File: config.mk
export PLATFORM = ihp-sg13g2
export DESIGN_NAME = down_counter8b_flat
export DESIGN_NICKNAME = d
export VERILOG_FILES = /design/src/rtl/down_counter8b_pkg.sv /design/src/rtl/down_counter8b_if.sv /design/src/rtl/down_counter8b_decrementer8b.sv /design/src/rtl/down_counter8b.sv /design/src/flat_wrapper.sv
export SDC_FILE = /design/constraint.sdc
export NUM_CORES = 1
export LEC_CHECK = 0
export BUFFER_PORTS_ARGS = -buffer_cell sg13g2_buf_2
export CORE_AREA = 20 20 83 86
export DETAILED_ROUTE_END_ITERATION = 8
export DIE_AREA = 0 0 103 106
export SYNTH_ARGS = -nofsm -noshare
export SYNTH_HDL_FRONTEND = slang
export SYNTH_HIERARCHICAL = 1
export SYNTH_SLANG_ARGS = --single-unit
File: constraint.sdc
create_clock -name clk -period 3.28 [get_ports clk]
set_input_delay 0.656 -clock clk [delete_from_list [all_inputs] [get_ports clk]]
set_output_delay 0.656 -clock clk [all_outputs]
set_load 0.02 [all_outputs]
File: src/rtl/down_counter8b_pkg.sv
// down_counter8b_pkg
// Shared definitions for the loadable 8-bit down-counter/timer:
//   state_t : controller states (IDLE, RUN, DONE)
//   WIDTH   : counter width in bits (only 8 is verified)
package down_counter8b_pkg;

  localparam int WIDTH = 8;

  typedef enum logic [1:0] {
    IDLE = 2'd0,
    RUN  = 2'd1,
    DONE = 2'd2
  } state_t;

endpackage : down_counter8b_pkg

File: src/rtl/down_counter8b_if.sv
// down_counter8b_if
// Control/status bundle of the down-counter.
//   clr  : synchronous clear to idle with a zero count
//   load : capture D as the start value
//   D    : start value
//   en   : count enable
//   Q    : current count (registered)
//   busy : high while counting
//   done : one-cycle pulse when the count reaches zero
// master drives the controls (testbench / host), slave is the counter.
interface down_counter8b_if #(
  parameter int WIDTH = down_counter8b_pkg::WIDTH
);
  logic             clr;
  logic             load;
  logic [WIDTH-1:0] D;
  logic             en;
  logic [WIDTH-1:0] Q;
  logic             busy;
  logic             done;

  modport master (
    output clr, load, D, en,
    input  Q, busy, done
  );

  modport slave (
    input  clr, load, D, en,
    output Q, busy, done
  );
endinterface : down_counter8b_if

File: src/rtl/down_counter8b_decrementer8b.sv
// decrementer8b
// Combinational decrement used by the down-counter.
//   A    : operand
//   S    : A - 1 (wraps to all ones when A is zero)
//   Bout : borrow out, high exactly when A is zero
module decrementer8b #(
  parameter int W = down_counter8b_pkg::WIDTH
) (
  input  logic [W-1:0] A,
  output logic [W-1:0] S,
  output logic         Bout
);

  assign S    = A - W'(1);
  assign Bout = (A == '0);

endmodule : decrementer8b

File: src/rtl/down_counter8b.sv
// down_counter8b
// Loadable down-counter/timer. A load captures a start value, the count
// drops by one per enabled cycle, and done pulses for one cycle at zero.
//   clk  : clock, rising edge
//   rst  : asynchronous, active-high reset
//   bus  : down_counter8b_if.slave (clr, load, D, en -> Q, busy, done)
// Optional feature: define DOWN_COUNTER8B_RELOAD_EN to add a reload
// register that restarts the count from the last loaded value after each
// DONE, giving a periodic done pulse until clr.
//
// state | meaning
// IDLE  | count held, en ignored, waiting for load
// RUN   | decrementing on each enabled cycle, busy=1
// DONE  | count is zero, done=1 for this single cycle
module down_counter8b #(
  parameter int WIDTH = down_counter8b_pkg::WIDTH
) (
  input  logic            clk,
  input  logic            rst,
  down_counter8b_if.slave bus
);
  import down_counter8b_pkg::*;

  localparam logic [WIDTH-1:0] ONE = WIDTH'(1);

  state_t           state;
  logic [WIDTH-1:0] q;
  logic             busy_r;
  logic             done_r;
  logic [WIDTH-1:0] dec_s;
  logic             dec_borrow;

`ifdef DOWN_COUNTER8B_RELOAD_EN
  logic [WIDTH-1:0] reload;
`endif

  decrementer8b #(.W(WIDTH)) u_dec (
    .A    (q),
    .S    (dec_s),
    .Bout (dec_borrow)
  );

  // busy/done are registered alongside the state so they always equal the
  // decode of the state register without any output glitches.
  always_ff @(posedge clk or posedge rst) begin
    if (rst) begin
      state  <= IDLE;
      q      <= '0;
      busy_r <= 1'b0;
      done_r <= 1'b0;
`ifdef DOWN_COUNTER8B_RELOAD_EN
      reload <= '0;
`endif
    end else if (bus.clr) begin
      state  <= IDLE;
      q      <= '0;
      busy_r <= 1'b0;
      done_r <= 1'b0;
    end else if (bus.load) begin
      q <= bus.D;
`ifdef DOWN_COUNTER8B_RELOAD_EN
      reload <= bus.D;
`endif
      if (bus.D == '0) begin
        state  <= DONE;
        busy_r <= 1'b0;
        done_r <= 1'b1;
      end else begin
        state  <= RUN;
        busy_r <= 1'b1;
        done_r <= 1'b0;
      end
    end else begin
      case (state)
        IDLE: begin
          busy_r <= 1'b0;
          done_r <= 1'b0;
        end
        RUN: begin
          if (bus.en) begin
            // A zero count never reaches RUN; the borrow guard only keeps
            // the count from wrapping should that ever be violated.
            if (dec_borrow) begin
              state  <= DONE;
              busy_r <= 1'b0;
              done_r <= 1'b1;
            end else begin
              q <= dec_s;
              if (q == ONE) begin
                state  <= DONE;
                busy_r <= 1'b0;
                done_r <= 1'b1;
              end
            end
          end
        end
        DONE: begin
`ifdef DOWN_COUNTER8B_RELOAD_EN
          if (reload != '0) begin
            q      <= reload;
            state  <= RUN;
            busy_r <= 1'b1;
            done_r <= 1'b0;
          end else begin
            state  <= IDLE;
            busy_r <= 1'b0;
            done_r <= 1'b0;
          end
`else
          state  <= IDLE;
          busy_r <= 1'b0;
          done_r <= 1'b0;
`endif
        end
        default: begin
          state  <= IDLE;
          q      <= '0;
          busy_r <= 1'b0;
          done_r <= 1'b0;
        end
      endcase
    end
  end

  assign bus.Q    = q;
  assign bus.busy = busy_r;
  assign bus.done = done_r;

endmodule : down_counter8b

File: src/flat_wrapper.sv
// flat-port wrapper written by rule: the top's interface ports become plain ports
module down_counter8b_flat import down_counter8b_pkg::*;
#(
  parameter int WIDTH = down_counter8b_pkg::WIDTH
)
  (clk, rst, bus_clr, bus_load, bus_D, bus_en, bus_Q, bus_busy, bus_done);
  down_counter8b_if #(.WIDTH(WIDTH)) bus_i ();
  input  logic clk;
  input  logic rst;
  input wire logic [$bits(bus_i.clr)-1:0] bus_clr;
  input wire logic [$bits(bus_i.load)-1:0] bus_load;
  input wire logic [$bits(bus_i.D)-1:0] bus_D;
  input wire logic [$bits(bus_i.en)-1:0] bus_en;
  output wire logic [$bits(bus_i.Q)-1:0] bus_Q;
  output wire logic [$bits(bus_i.busy)-1:0] bus_busy;
  output wire logic [$bits(bus_i.done)-1:0] bus_done;
  assign bus_i.clr = bus_clr;
  assign bus_i.load = bus_load;
  assign bus_i.D = bus_D;
  assign bus_i.en = bus_en;
  assign bus_Q = bus_i.Q;
  assign bus_busy = bus_i.busy;
  assign bus_done = bus_i.done;
  down_counter8b #(.WIDTH(WIDTH)) u_core (.clk(clk), .rst(rst), .bus(bus_i));
endmodule
==> metrics.cfg, run 1 <==
[outcome]
status = completed

[grt]
grt_pass1_vias = 613
grt.metal4_usage_pct = 0
gr-usage-metal3_pct = 4.77
grt_overflow = 0
grt_util_metal2_pct = 9.70
grt_pass1_wl_um = 4000
top_usage_layer = Metal2
grt_use_total_pct = 3.43
grt_max_degree = 9
antenna_found_initial = 0

[placed_design]
port_buffers = 22
dp_hpwl_um = 2100
place_area_um2 = 1570
gp_congestion = 0.518

[synth]
syn-cell-area_um2 = 1380
synth_top_flop_cell = dfrbpq_1
synthTopCellsByCount = 12 x dfrbpq_1, 10 x and2_1, 8 x a21o_1, 8 x mux2_1, 6 x inv_1
ys_seq_elements = 12
syn_avg_cell_area_um2 = 16.7
synth_top_area_share_pct = 42.5
ys_warn_count = 5
netlist.top_cell.by_area = dfrbpq_1
synthCells = 83
yosysMostFrequentCell = dfrbpq_1
synthTopCellsByArea = dfrbpq_1 42%, mux2_1 10%, a21o_1 7.3%
synth_nets = 96
ys_types = 22
ys_seq_area_share_pct = 42.5

[clocking]
cts_root_buffer = buf_2
clk_pin_slew_ns = 0.06
htree_num_levels = 1
postCtsSetupRepairBufs = 0
tritoncts = built
clock_latency_ns = 0.16
cts.sinks = 12
clk_path_buf_depth = 2
cts_resized = 0
holdBufCountCts = 0
numCtsBuffers = 3

[die]
ioPinCount = 23
die_w_um = 103
num_tap_cells = 0
core_um2 = 3770
die-height_um = 106
start_util_pct = 36.7
num_rows = 16
die_area_um2 = 10900

[setup_path]
startpoint = u_core/bus.Q[0]$_DFFE_PP0P_
cp_max_fo = 8
reg2reg_from = u_core/bus.Q[0]$_DFFE_PP0P_
r2r_slack_ns = 1.76
cp.arrival_ns = 1.57
path_class = register to register
crit_path_end_kind = register
cp-start-kind = register
cp.required_ns = 3.33

[timing]
fanout_violations = 0
setup_viol = 0
finClkSkew_ns = 0.00134
period_needed_ns = 1.52
tns_ns = 0
finalCritPeriodShare_pct = 46.4
grt_setup_unrepaired = no
tightestPinTransition_ns = 0.565
timing.fmax_mhz = 658
max-slew-margin-rel_pct = 77.5
drv_slew = 0
hold_violations = 0

[layout]
drive_above_1_share_pct = 25.9
nFillCells = 252
antenna_cells = 0
seq_area_um2 = 588
area_growth_pct = 15.2
fin_area_um2 = 1590
multi_input_area_um2 = 715
num-nets-final = 123

[power_and_ir_drop]
leakage_nw = 140
p_per_area_nw_per_um2 = 207
vdd_drop_max_mv = 0.751

[flow_run]
maxCapViolCount = 0

[drt]
wire_per_inst_um = 24.3
drc_errors = 0
via_count = 607
via_per_inst = 5.62
first_pass_iters = 4
routed_wl_um = 2620
drtIter0Drc = 35
ant_nets = 0

[worst_hold_path]
min_path_type = register to register
holdCritStartpoint = u_core/bus.busy$_DFFE_PP0P_

## area by class of cell
class / instances / share of cell area (%)
flip-flops and latches: 12 / 36.9
clock buffers: 3 / 1.71
repair buffers: 25 / 13.9
inverters: 7 / 2.73
multi-input cells: 61 / 44.8
## layout by cell type (no fill, tap or decap)
cell | Yosys | routed
a21o_1 | 8 | 8
a21oi_1 | 3 | 3
a22oi_1 | 2 | 2
and2_1 | 10 | 10
buf_1 | 2 | 3
buf_2 | 0 | 25
dfrbpq_1 | 12 | 12
inv_1 | 6 | 6
inv_4 | 1 | 1
mux2_1 | 8 | 8
nand2_1 | 3 | 3
nand2b_1 | 3 | 3
nand3b_1 | 1 | 1
nand4_1 | 1 | 1
nor2_1 | 4 | 4
nor2b_1 | 1 | 1
nor3_1 | 1 | 1
nor4_1 | 3 | 3
nor4_2 | 2 | 2
o21ai_1 | 5 | 5
xnor2_1 | 4 | 4
xor2_1 | 2 | 2
## worst paths after layout
path                                                to  cells past startpoint
max                        u_core/bus.Q[0]$_DFFE_PP0P_                      7
min                        u_core/bus.busy$_DFFE_PP0P_                      2
max reg2reg                u_core/bus.Q[0]$_DFFE_PP0P_                      7
min reg2reg                u_core/bus.busy$_DFFE_PP0P_                      2
max in group asynchronous  u_core/bus.Q[3]$_DFFE_PP0P_                      3
min in group asynchronous  u_core/state[1]$_DFFE_PP0P_                      2
## worst max-delay path: stages, from the launching register on
cell,delay (ns)
dfrbpq_1,0.27
nor4_2,0.25
nand3b_1,0.17
nor2_1,0.08
inv_1,0.06
a21oi_1,0.08
o21ai_1,0.29
mux2_1,0.20
## sequential cells by signal, indices dropped and copies added, names as in the netlist
| name | cells |
|---|---|
| u_core/state | 2 |
| u_core/bus.Q | 8 |
| u_core/bus.done | 1 |
| u_core/bus.busy | 1 |
## report_power, final
part,internal (mW),total [mW],switching (mW)
sequential,0.210,0.220,0.00977
clock,0.0183,0.0452,0.0269
combinational,0.0337,0.0661,0.0323
## per-stage QoR
stage                     util (%)  std cells  setup slack [ns]  hold slack [ns]  power [mW]
after floorplan                  -         83              1.97            0.330       0.268
after global placement        41.5        105              1.66            0.286       0.288
after detailed placement      41.5        105              1.64            0.290       0.290
after CTS                     42.3        108              1.76            0.308       0.334
after global routing          42.3        108              1.68            0.350       0.344
final                         42.3        108              1.76            0.302       0.331
## logic make-up after synthesis
group                     count (synthesis)  share of synthesized area, %
xor gates and xnor gates                  6                          6.29
DFF                                      12                          42.5
buffers and inverters                    10                          5.90
muxes                                     8                          10.5
AOI/OAI and AO/OA                        18                          14.1
and+or+nand+nor                          29                          20.7
## per-layer routing
metal	wire length (um)	share of wire, %
Metal2	1540	59
Metal3	1040	40
Metal4	39	1.5
Metal5	0	0
(Power assumes the default switching activity.)
==> inputs of run 2 (changes only) <==
Settings changed: ABC_AREA set to 1.
Clock period 3.28 ns to 1.4 ns, I/O delays scaled along.
==> run 2 against run 1 <==
Against the previous run:
- critical endpoint unchanged
- sequential share of layout area fell by 2.9 points
- clock power increased to 2.5 times the previous value
- routed wire length rose by 12%
- largest cell class unchanged
- via count is 29% higher
- critical path type unchanged
==> metrics.cfg, run 2 <==
[synth]
synthTopCellsByArea = dfrbpq_1 39%, nand2_1 12%, inv_1 10%
synthTopCellsByCount = 28 x inv_1, 25 x nand2_1, 14 x nor2_1
syn-cell-area_um2 = 1520  ; +9.4%
ys_types = 18  ; -18%
ys_seq_elements = 12  ; unchanged
syn_avg_cell_area_um2 = 12.5  ; -25%
synth_top_flop_cell = dfrbpq_1
synth_top_area_share_pct = 38.8  ; -3.7 points
synthCells = 121  ; +46%
netlist.top_cell.by_area = dfrbpq_1
ys_warn_count = 5  ; unchanged
ys_seq_area_share_pct = 38.8  ; -3.7 points
yosysMostFrequentCell = inv_1
synth_nets = 134  ; +40%

[die]
start_util_pct = 40.1  ; +3.5 points
num_tap_cells = 0  ; unchanged
num_rows = 16  ; unchanged
die_w_um = 103  ; unchanged
core_um2 = 3770  ; unchanged
ioPinCount = 23  ; unchanged
die-height_um = 106  ; unchanged
die_area_um2 = 10900  ; unchanged

[layout]
layout_common_cells = 28 x inv_1, 26 x buf_2, 25 x nand2_1
largest_register_ffs = 8  ; unchanged
area_growth_pct = 14.6
num-nets-final = 167  ; +36%
seq_area_um2 = 590  ; +0.31%
final_common_cell = inv_1
antenna_cells = 0  ; unchanged
multi_input_area_um2 = 700  ; -2.0%
nFillCells = 250  ; -0.79%
drive_above_1_share_pct = 23.0  ; -2.9 points

[clocking]
cts.sinks = 12  ; unchanged
numCtsBuffers = 3  ; unchanged
htree_num_levels = 1  ; unchanged
postCtsSetupRepairBufs = 0  ; unchanged
clk_pin_slew_ns = 0.07  ; about the same
tritoncts = built
cts_root_buffer = buf_2
clock_latency_ns = 0.17  ; about the same
clk_path_buf_depth = 2  ; unchanged

[worst_hold_path]
min_path_type = register to register

[timing]
max-slew-margin-rel_pct = 92.4  ; +15 points
grt_setup_unrepaired = no
tightestPinTransition_ns = 0.190  ; -0.375 ns
finClkSkew_ns = 0.00321  ; +0.00187 ns
drv_slew = 0  ; unchanged
hold_violations = 0  ; unchanged
timing.fmax_mhz = 780  ; +19%
setup_viol = 0  ; unchanged
tns_ns = 0  ; unchanged
finalCritPeriodShare_pct = 91.5  ; +45 points
period_needed_ns = 1.28  ; -0.239 ns
whs_ns = 0.309  ; +0.00680 ns
fanout_violations = 0  ; unchanged

[placed_design]
dp_hpwl_um = 2520  ; +20%
port_buffers = 22  ; unchanged
gp_congestion = 0.508  ; -1.8%

[drt]
ant_nets = 0  ; unchanged
via_count = 782  ; +29%
first_pass_iters = 4  ; unchanged
routed_wl_um = 2930  ; +12%
via_per_inst = 5.14  ; -8.5%
wire_per_inst_um = 19.3  ; -21%
drtIter0Drc = 44  ; +26%
drc_errors = 0  ; unchanged

[grt]
grt_max_degree = 9  ; unchanged
grt_use_total_pct = 4.17  ; +0.74 points
grt_pass1_vias = 835  ; +36%
grt_pass1_wl_um = 4890  ; +22%
grt_overflow = 0  ; unchanged
antenna_found_initial = 0  ; unchanged

[setup_path]
crit_path_end_kind = register
r2r_slack_ns = 0.12  ; -1.64 ns
cp.arrival_ns = 1.33  ; -0.24 ns
cp.required_ns = 1.45  ; -1.88 ns
cp_max_fo = 8  ; unchanged
cp-start-kind = register
path_class = register to register

[power_and_ir_drop]
leakage_nw = 130  ; -7.0%
p_per_area_nw_per_um2 = 477  ; +130%
vdd_drop_max_mv = 2.26  ; +200%

[outcome]
status = completed

[flow_run]
maxCapViolCount = 0  ; unchanged

## run 2: cells by family after synthesis
| logic type | synth area share (%) |
|---|---|
| AOI/OAI and AO/OA | 12.9 |
| DFF | 38.8 |
| buffers and inverters | 15.0 |
| and+or+nand+nor | 28.5 |
| xor gates and xnor gates | 4.79 |
## run 2: worst paths after layout
path | from | end | cells past startpoint
worst max-delay path | u_core/bus.Q[1]$_DFFE_PP0P_ | u_core/bus.Q[0]$_DFFE_PP0P_ | 10
max in group asynchronous | rst | u_core/bus.Q[0]$_DFFE_PP0P_ | 3
min in group asynchronous | rst | u_core/bus.Q[6]$_DFFE_PP0P_ | 2
worst max register to register | u_core/bus.Q[1]$_DFFE_PP0P_ | u_core/bus.Q[0]$_DFFE_PP0P_ | 10
worst min-delay path | u_core/bus.busy$_DFFE_PP0P_ | u_core/bus.busy$_DFFE_PP0P_ | 2
worst min register to register | u_core/bus.busy$_DFFE_PP0P_ | u_core/bus.busy$_DFFE_PP0P_ | 2
## run 2: metrics by stage
stage | setup WS, ns | utilization (%) | area [um^2] | std cells | power (mW)
after floorplan | 0.0946 | - | 1520 | 121 | 0.663
after global placement | 0.160 | 45.2 | 1710 | 149 | 0.719
after detailed placement | 0.103 | 45.2 | 1710 | 149 | 0.723
after CTS | 0.0640 | 45.9 | 1730 | 152 | 0.836
after global routing | 0.00548 | 46.0 | 1740 | 152 | 0.874
final | 0.119 | 46.0 | 1740 | 152 | 0.828
## run 2: layout make-up
| class | count | share of cell area (%) |
|---|---|---|
| clock buffer | 3 | 1.57 |
| sequential | 12 | 34.0 |
| multi-input combinational | 78 | 40.3 |
| inverter | 28 | 8.78 |
| timing repair buffer | 31 | 15.4 |
## run 2: per-layer routing
metal / part of all wire (%) / routed length (um) / GRT usage [%] / vias up
Metal4: 2.7 / 80 / 0 / 0
Metal5: 0 / 0 / 0 / -
Metal2: 59 / 1720 / 11.9 / 335
Metal1: - / - / - / 435
Metal3: 39 / 1140 / 5.73 / 12
## run 2: power by group
part / internal [mW] / total (mW) / switching [mW]
combinational: 0.0792 / 0.196 / 0.117
clock: 0.0430 / 0.115 / 0.0714
sequential: 0.500 / 0.518 / 0.0177
total: 0.622 / 0.828 / 0.206
## run 2: critical path: stages (launching register included)
cell and delay, ns:
dfrbpq_2 0.22, nor2_2 0.08, nand3_1 0.13, nor3_2 0.11, nand3_1 0.11, inv_1 0.07, nor2b_1 0.04, o21ai_1 0.13
buf_2 0.16, nor2_1 0.05, a21oi_1 0.07
## run 2: repair_timing
action / 4_1_cts / 5_1_grt
hold buffers: 0 / 0
setup endpoints to repair: 0 / 4
gates resized for setup: 0 / 2
